`src/rtl/encoder_pulse_gen_pkg.sv`:
```
// Shared definitions for the encoder pulse emulator: pulse bit indices,
// FSM state encodings and a helper that maps a direction to its pulse bit.
package encoder_pulse_gen_pkg;

  // Bit positions on ENC_PULSES_DIR; the downstream counter uses the same indices
  localparam int ENC_INC_BIT = 0;
  localparam int ENC_DEC_BIT = 1;

  // FSM state encodings, kept as plain constants for compatibility with older blocks
  localparam logic [1:0] IDLE = 2'd0;
  localparam logic [1:0] HIGH = 2'd1;
  localparam logic [1:0] LOW  = 2'd2;
  localparam logic [1:0] FIN  = 2'd3;

  // Direction of a command, taken straight from the sign bit of the step count
  typedef enum logic {
    DIR_INC = 1'b0,
    DIR_DEC = 1'b1
  } enc_dir_e;

  // One-hot pulse pattern for a direction; never both bits at once
  function automatic logic [1:0] dir_to_pulse(input enc_dir_e dir);
    logic [1:0] pulse;
    pulse = 2'b00;
    if (dir == DIR_DEC) begin
      pulse[ENC_DEC_BIT] = 1'b1;
    end else begin
      pulse[ENC_INC_BIT] = 1'b1;
    end
    return pulse;
  endfunction

endpackage

```
`src/rtl/encoder_pulse_gen_if.sv`:
```
// Command/status bundle of the encoder pulse emulator. The master side issues
// step commands and watches the pulse train; the slave side is the emulator.
interface encoder_pulse_gen_if #(
  parameter int CNT_W = 16,
  parameter int DIV_W = 16
);

  logic                    CMD_VALID;
  logic                    CMD_READY;
  logic signed [CNT_W-1:0] CMD_STEPS;
  logic        [DIV_W-1:0] CMD_PERIOD;
  logic        [DIV_W-1:0] CMD_WIDTH;
  logic                    ABORT;
  logic        [1:0]       ENC_PULSES_DIR;
  logic                    BUSY;
  logic                    DONE;
  logic        [CNT_W-1:0] SENT;

  modport master (
    output CMD_VALID,
    output CMD_STEPS,
    output CMD_PERIOD,
    output CMD_WIDTH,
    output ABORT,
    input  CMD_READY,
    input  ENC_PULSES_DIR,
    input  BUSY,
    input  DONE,
    input  SENT
  );

  modport slave (
    input  CMD_VALID,
    input  CMD_STEPS,
    input  CMD_PERIOD,
    input  CMD_WIDTH,
    input  ABORT,
    output CMD_READY,
    output ENC_PULSES_DIR,
    output BUSY,
    output DONE,
    output SENT
  );

endinterface

```
`src/rtl/encoder_pulse_gen_pulse_phase_timer.sv`:
```
// Loadable down-counter that times one phase (high or low) of a pulse.
// Loading N makes expire rise in the N-th cycle after the load edge,
// i.e. in the last cycle of a phase that lasts N cycles.
module encoder_pulse_gen_pulse_phase_timer #(
  parameter int DIV_W = 16
) (
  input  logic             CLK,
  input  logic             RST_N,
  input  logic             load,
  input  logic [DIV_W-1:0] load_val,
  output logic             expire
);

  logic [DIV_W-1:0] remaining;

  // Reload on phase entry, otherwise count down and rest at zero
  always_ff @(posedge CLK) begin
    if (!RST_N) begin
      remaining <= '0;
    end else if (load) begin
      remaining <= (load_val == '0) ? '0 : load_val - DIV_W'(1);
    end else if (remaining != '0) begin
      remaining <= remaining - DIV_W'(1);
    end
  end

  assign expire = (remaining == '0);

endmodule

```
`src/rtl/encoder_pulse_gen.sv`:
```
// Encoder pulse emulator: converts a signed step command into a train of
// inc/dec pulses with programmable period and high time, so the encoder
// counter can be exercised without a physical encoder.
module encoder_pulse_gen
  import encoder_pulse_gen_pkg::*;
#(
  parameter int CNT_W = 16,
  parameter int DIV_W = 16
) (
  input  logic               CLK,
  input  logic               RST_N,
  encoder_pulse_gen_if.slave bus
);

  logic [1:0]       state_q;
  logic [1:0]       state_d;

  enc_dir_e         dir_q;
  enc_dir_e         dir_d;
  logic [DIV_W-1:0] per_q;
  logic [DIV_W-1:0] wid_q;
  logic [CNT_W-1:0] rem_q;
  logic [CNT_W-1:0] sent_q;
  logic             abort_pend_q;
  logic [1:0]       enc_q;

  logic [CNT_W-1:0] steps_raw;
  logic [CNT_W-1:0] cmd_mag;
  enc_dir_e         cmd_dir;
  logic [DIV_W-1:0] cmd_per;
  logic [DIV_W-1:0] cmd_wid;

  logic             accept;
  logic             enter_high;
  logic             timer_load;
  logic [DIV_W-1:0] timer_val;
  logic             timer_exp;

  // Normalise the incoming command: magnitude, direction, period floor and width clamp.
  // The most negative step count negates to itself, which reads correctly as unsigned.
  always_comb begin
    steps_raw = bus.CMD_STEPS;
    cmd_dir   = enc_dir_e'(steps_raw[CNT_W-1]);
    cmd_mag   = steps_raw[CNT_W-1] ? (~steps_raw + CNT_W'(1)) : steps_raw;
    cmd_per   = (bus.CMD_PERIOD < DIV_W'(2)) ? DIV_W'(2) : bus.CMD_PERIOD;
    if (bus.CMD_WIDTH == '0) begin
      cmd_wid = DIV_W'(1);
    end else if (bus.CMD_WIDTH >= cmd_per) begin
      cmd_wid = cmd_per - DIV_W'(1);
    end else begin
      cmd_wid = bus.CMD_WIDTH;
    end
  end

  assign accept     = bus.CMD_VALID && (state_q == IDLE);
  assign enter_high = (state_d == HIGH) && (state_q != HIGH);
  assign dir_d      = accept ? cmd_dir : dir_q;

  // Next-state logic; also decides when and with what the phase timer is reloaded
  always_comb begin
    state_d    = state_q;
    timer_load = 1'b0;
    timer_val  = wid_q;
    case (state_q)
      IDLE: begin
        if (accept) begin
          if (cmd_mag == '0) begin
            state_d = FIN;
          end else begin
            state_d    = HIGH;
            timer_load = 1'b1;
            timer_val  = cmd_wid;
          end
        end
      end
      HIGH: begin
        if (timer_exp) begin
          if (abort_pend_q || bus.ABORT) begin
            state_d = FIN;
          end else begin
            state_d    = LOW;
            timer_load = 1'b1;
            timer_val  = per_q - wid_q;
          end
        end
      end
      LOW: begin
        if (bus.ABORT) begin
          state_d = FIN;
        end else if (timer_exp) begin
          if (rem_q == '0) begin
            state_d = FIN;
          end else begin
            state_d    = HIGH;
            timer_load = 1'b1;
            timer_val  = wid_q;
          end
        end
      end
      FIN: begin
        state_d = IDLE;
      end
      default: begin
        state_d = IDLE;
      end
    endcase
  end

  encoder_pulse_gen_pulse_phase_timer #(
    .DIV_W (DIV_W)
  ) u_pulse_phase_timer (
    .CLK      (CLK),
    .RST_N    (RST_N),
    .load     (timer_load),
    .load_val (timer_val),
    .expire   (timer_exp)
  );

  // State register
  always_ff @(posedge CLK) begin
    if (!RST_N) begin
      state_q <= IDLE;
    end else begin
      state_q <= state_d;
    end
  end

  // Latch the normalised command parameters when a command is taken
  always_ff @(posedge CLK) begin
    if (!RST_N) begin
      dir_q <= DIR_INC;
      per_q <= DIV_W'(2);
      wid_q <= DIV_W'(1);
    end else if (accept) begin
      dir_q <= cmd_dir;
      per_q <= cmd_per;
      wid_q <= cmd_wid;
    end
  end

  // Remaining-pulse and sent-pulse bookkeeping; the first pulse starts on the accept edge
  always_ff @(posedge CLK) begin
    if (!RST_N) begin
      rem_q  <= '0;
      sent_q <= '0;
    end else if (accept) begin
      rem_q  <= (cmd_mag == '0) ? '0 : cmd_mag - CNT_W'(1);
      sent_q <= (cmd_mag == '0) ? '0 : CNT_W'(1);
    end else if (enter_high) begin
      rem_q  <= (rem_q == '0) ? '0 : rem_q - CNT_W'(1);
      sent_q <= sent_q + CNT_W'(1);
    end
  end

  // Remember an abort seen anywhere in a high phase so the pulse is finished, not cut
  always_ff @(posedge CLK) begin
    if (!RST_N) begin
      abort_pend_q <= 1'b0;
    end else begin
      abort_pend_q <= (state_q == HIGH) && (state_d == HIGH) && (abort_pend_q || bus.ABORT);
    end
  end

  // Registered pulse outputs, driven from the next state so they align with HIGH
  always_ff @(posedge CLK) begin
    if (!RST_N) begin
      enc_q <= 2'b00;
    end else begin
      enc_q <= (state_d == HIGH) ? dir_to_pulse(dir_d) : 2'b00;
    end
  end

  assign bus.CMD_READY      = (state_q == IDLE);
  assign bus.BUSY           = (state_q == HIGH) || (state_q == LOW);
  assign bus.DONE           = (state_q == FIN);
  assign bus.SENT           = sent_q;
  assign bus.ENC_PULSES_DIR = enc_q;

endmodule
```
`src/flat_wrapper.sv`:
```
// flat-port wrapper written by rule: the top's interface ports become plain ports
module encoder_pulse_gen_flat import encoder_pulse_gen_pkg::*;
#(
  parameter int CNT_W = 16,
  parameter int DIV_W = 16
)
  (CLK, RST_N, bus_CMD_VALID, bus_CMD_STEPS, bus_CMD_PERIOD, bus_CMD_WIDTH, bus_ABORT, bus_CMD_READY, bus_ENC_PULSES_DIR, bus_BUSY, bus_DONE, bus_SENT);
  encoder_pulse_gen_if #(.CNT_W(CNT_W), .DIV_W(DIV_W)) bus_i ();
  input  logic CLK;
  input  logic RST_N;
  input wire logic [$bits(bus_i.CMD_VALID)-1:0] bus_CMD_VALID;
  input wire logic [$bits(bus_i.CMD_STEPS)-1:0] bus_CMD_STEPS;
  input wire logic [$bits(bus_i.CMD_PERIOD)-1:0] bus_CMD_PERIOD;
  input wire logic [$bits(bus_i.CMD_WIDTH)-1:0] bus_CMD_WIDTH;
  input wire logic [$bits(bus_i.ABORT)-1:0] bus_ABORT;
  output wire logic [$bits(bus_i.CMD_READY)-1:0] bus_CMD_READY;
  output wire logic [$bits(bus_i.ENC_PULSES_DIR)-1:0] bus_ENC_PULSES_DIR;
  output wire logic [$bits(bus_i.BUSY)-1:0] bus_BUSY;
  output wire logic [$bits(bus_i.DONE)-1:0] bus_DONE;
  output wire logic [$bits(bus_i.SENT)-1:0] bus_SENT;
  assign bus_i.CMD_VALID = bus_CMD_VALID;
  assign bus_i.CMD_STEPS = bus_CMD_STEPS;
  assign bus_i.CMD_PERIOD = bus_CMD_PERIOD;
  assign bus_i.CMD_WIDTH = bus_CMD_WIDTH;
  assign bus_i.ABORT = bus_ABORT;
  assign bus_CMD_READY = bus_i.CMD_READY;
  assign bus_ENC_PULSES_DIR = bus_i.ENC_PULSES_DIR;
  assign bus_BUSY = bus_i.BUSY;
  assign bus_DONE = bus_i.DONE;
  assign bus_SENT = bus_i.SENT;
  encoder_pulse_gen #(.CNT_W(CNT_W), .DIV_W(DIV_W)) u_core (.CLK(CLK), .RST_N(RST_N), .bus(bus_i));
endmodule
```
`config.mk`:
```
export PLATFORM = ihp-sg13g2
export DESIGN_NAME = encoder_pulse_gen_flat
export DESIGN_NICKNAME = d
export VERILOG_FILES = /design/src/rtl/encoder_pulse_gen_pkg.sv /design/src/rtl/encoder_pulse_gen_if.sv /design/src/rtl/encoder_pulse_gen_pulse_phase_timer.sv /design/src/rtl/encoder_pulse_gen.sv /design/src/flat_wrapper.sv
export SDC_FILE = /design/constraint.sdc
export NUM_CORES = 1
export LEC_CHECK = 0
export BUFFER_PORTS_ARGS = -buffer_cell sg13g2_buf_2
export CORE_ASPECT_RATIO = 1.75
export CORE_MARGIN = 22
export CORE_UTILIZATION = 55
export CTS_CLUSTER_SIZE = 5
export DETAILED_ROUTE_END_ITERATION = 6
export PLACE_DENSITY = 0.78
export SLEW_MARGIN = 20
export SYNTH_ARGS = -nofsm -noshare
export SYNTH_HDL_FRONTEND = slang
export SYNTH_SLANG_ARGS = --single-unit
```
`constraint.sdc`:
```
create_clock -name CLK -period 2.9 [get_ports CLK]
set_input_delay 0.725 -clock CLK [delete_from_list [all_inputs] [get_ports CLK]]
set_output_delay 0.725 -clock CLK [all_outputs]
set_load 0.005 [all_outputs]
```
==> reports/results.ini <==
[power]
clkPwrFrac=0.238
power_frac_seq=0.401
power_density_nw_per_um2=333
p_leak_uw=0.546
p_int_uw=3580
worst_ir_drop_vdd_v=0.00692
totalPowerFinal_uw=5200
switching_share=0.311
p_comb_frac=0.361
switchingPower_uw=1620

[critical_path]
crit_path_end_kind=register
path_buf_inv=4
crit_top_cell=buf_2
cp_slowest_cell=or4_1
crit_path_start_kind=input pin
r2r-start=u_core.wid_q[0]
cp.required_ps=3080
crit_type=in2reg
cp_max_fo=7
worstRegToRegCells=14
crit_family=simple AND/OR/NAND/NOR gates
timing.rr.end=u_core.u_pulse_phase_timer.remaining[4]
ff2ff_setup_slack_ps=130
crit_chain=buf_2, or4_1, or3_1, o21ai_1, nand2_1, a221oi_1, buf_2, buf_1, mux2_1, a22oi_1, nand2_1, or4_1, nor4_2, a21oi_2, buf_2, a21o_1
crit_arrival_ps=2990
slowest_delay_ps=250

[clock_tree]
cts_hold_buf=0
root_buffer=buf_8
cts_tree=built
clkSinkCount=86
cts_max_level=4
ctsLongestPathBuffers=2
clkTransAtPathRegs_ps=30
cts_buffers=17
insertion_delay_ps=300

[floorplan]
die-area_sq_um=39700
initial_core_util=0.560
boundaryPins=73
rows=53
taps=0
die_x_um=160
die_h_um=248
fp.coreArea_sq_um=23300

[detailed_routing]
ant_nets=0
drtPass1Iterations=7
drt-initial-drc-count=609
vias=7599
finalWirelength_um=28100
routed_via_density=6.04
drc=0
post_drt_wl_per_cell_um=22.3

[sta]
maxSlewViolCount=0
drv_fanout=1
setup_violations=0
slew-limit-headroom=0.851
worst_clock_skew_ps=5.09
rsz0062_at_grt=true
clock.fmax_mhz=355
finalCriticalPeriod_ps=2820
worst_pin_slew_ps=373
fin_crit_sh=0.972
final-hold-violation-count=0

[min_path]
hold_class=reg2reg
hold_path_end=u_core.rem_q[15]
min_from=u_core.rem_q[15]
min_path_cells=2

[global_routing]
grtUsagemetal3=0.131
grt_pass1_vias=7041
grt_usage=0.0964
grt_pass1_wl_um=44600
grt_util_metal4=0.00309
grt_overflow=0
antenna_found_initial=0
grt_max_degree=17
grt_most_used_layer=Metal2
metal2_usage=0.269

[finish]
synthToLayoutAreaGrowth_pct=19.9
final_util=0.672
fin_nets=1303
antenna_cells=0
finalInstanceArea_sq_um=15600
register_area_sq_um=4210
drive_gt1_frac=0.0905
finalNonFillerCells=1259
nFillCells=1254
multi_input_area_sq_um=7930

[logic_synthesis]
yosysWarnings=1
synth_top_area_frac=0.323
synth_cell_type_count=37
netlist_area_sq_um=13000
yosys.area.top_type=dfrbpq_1
synthFlopType=dfrbpq_1
syn_inst=996
ys_seq_area_frac=0.323
avgSynthCellArea_sq_um=13.1
ys_ff_latch=86
synthTopCellsByArea=dfrbpq_1 (32%), nor2_1 (6.5%), nand2_1 (5.2%), a21oi_1 (5.0%), o21ai_1 (4.7%)

[placed_design]
io_buffers=72
dpl.cell_count=1231
placed_area_sq_um=14800
hpwl_um=23000
place_congestion=0.527

[outcome]
status=finished, violations left
violations=max-fanout violations

[run]
maxCapViolations=0

## per-stage QoR
stage	setup WS (ps)	TNS (ps)	hold WS, ps
global route	-0.772	-0.772	318
CTS	107	0	289
finish	80.7	0	288
global placement	-138	-2080	281
detailed placement	-193	-2800	280
floorplan	-110	-1260	259
## worst max-delay path by stage
stage,from,endpoint,slack [ps],cells after the start
floorplan,bus_CMD_PERIOD[8],u_core.u_pulse_phase_timer.remaining[11],-110,17
CTS,bus_CMD_PERIOD[6],u_core.u_pulse_phase_timer.remaining[4],110,16
detailed placement,bus_CMD_PERIOD[6],u_core.u_pulse_phase_timer.remaining[10],-190,16
global route,u_core.wid_q[0],u_core.u_pulse_phase_timer.remaining[4],-0.8,14
global placement,bus_CMD_PERIOD[6],u_core.u_pulse_phase_timer.remaining[2],-140,16
finish,bus_CMD_PERIOD[6],u_core.u_pulse_phase_timer.remaining[4],80,16
## cells by family after synthesis
family,after synthesis,share of synthesized area
muxes,22,0.0308
and+or+nand+nor,479,0.325
buffers and inverters,118,0.0689
AOI/OAI and AO/OA,222,0.176
other,1,0.000557
DFF,86,0.323
xor gates and xnor gates,68,0.0757
## final cells by class
cell class | instances | share of cell area
inverters | 41 | 0.0143
repair buffers | 228 | 0.118
clock inverters | 10 | 0.00348
tie cells | 86 | 0.0399
clock buffers | 17 | 0.0479
flip-flops and latches | 86 | 0.269
multi-input cells | 791 | 0.507
## routing by layer
layer | up-vias | wire length (um)
Metal2 | 3348 | 15000
Metal3 | 324 | 11000
Metal5 | - | 0
Metal1 | 3927 | -
Metal4 | 0 | 2100
## synthesized netlist by cell type (11+ instances only)
cell type,number
nor2_1,116
nand2_1,93
dfrbpq_1,86
a21oi_1,72
o21ai_1,68
buf_1,57
nor2b_1,44
inv_1,41
nand2b_1,37
nor3_1,37
xnor2_1,37
nand3_1,32
a21o_1,31
xor2_1,31
a22oi_1,30
and2_1,28
mux2_1,21
a221oi_1,20
nor4_1,20
or2_1,17
buf_4,11
nand4_1,11
## worst reg2reg max path, stage by stage (launching register included)
cell	delay, ps
dfrbpq_1	230
nor2b_1	200
a221oi_1	210
a221oi_1	240
buf_1	180
nand2b_1	130
and3_1	100
nor4_1	250
mux2_1	180
nand4_1	140
or4_1	240
nor4_2	190
a21oi_2	130
buf_2	110
a21o_1	110
## layout by cell type (no fill, tap or decap), types with 7 or more instances in the layout
| cell type | synthesis | layout |
|---|---|---|
| tiehi | 1 | 86 |
| and3_1 | 7 | 7 |
| nor3_1 | 37 | 37 |
| buf_2 | 7 | 82 |
| buf_1 | 57 | 142 |
| a221oi_1 | 20 | 20 |
| nand4_1 | 11 | 11 |
| a22oi_1 | 30 | 30 |
| nand3b_1 | 9 | 9 |
| inv_1 | 41 | 51 |
| and4_1 | 8 | 8 |
| nand3_1 | 32 | 32 |
| nand2_1 | 93 | 93 |
| xor2_1 | 31 | 31 |
| a21oi_1 | 72 | 72 |
| nor2b_1 | 44 | 44 |
| nand2b_1 | 37 | 37 |
| or2_1 | 17 | 17 |
| buf_16 | 0 | 16 |
| mux2_1 | 21 | 21 |
| o21ai_1 | 68 | 68 |
| nor4_1 | 20 | 19 |
| a21o_1 | 31 | 31 |
| dfrbpq_1 | 86 | 86 |
| nor2_1 | 116 | 116 |
| xnor2_1 | 37 | 37 |
| and2_1 | 28 | 28 |
## what timing repair did
item	CTS	global route
setup buffers	0	1
gates resized for setup	0	1
endpoints found under the setup margin	0	10
## flip-flops by register name, indices dropped and copies added (netlist names)
register / flops
u_core.abort_pend_q: 1
u_core.bus.ENC_PULSES_DIR: 2
u_core.bus.SENT: 16
u_core.dir_q: 1
u_core.per_q: 16
u_core.rem_q: 16
u_core.state_q: 2
u_core.u_pulse_phase_timer.remaining: 16
u_core.wid_q: 16
## power by group through the flow
stage | Sequential, uW | Clock (uW) | Combinational [uW]
floorplan | 2040 | 0 | 1430
global placement | 2090 | 0 | 1800
detailed placement | 2100 | 0 | 1830
CTS | 2080 | 1250 | 1850
global route | 2110 | 1300 | 2080
finish | 2090 | 1240 | 1880
No activity file was read; power rests on OpenSTA's default activity.
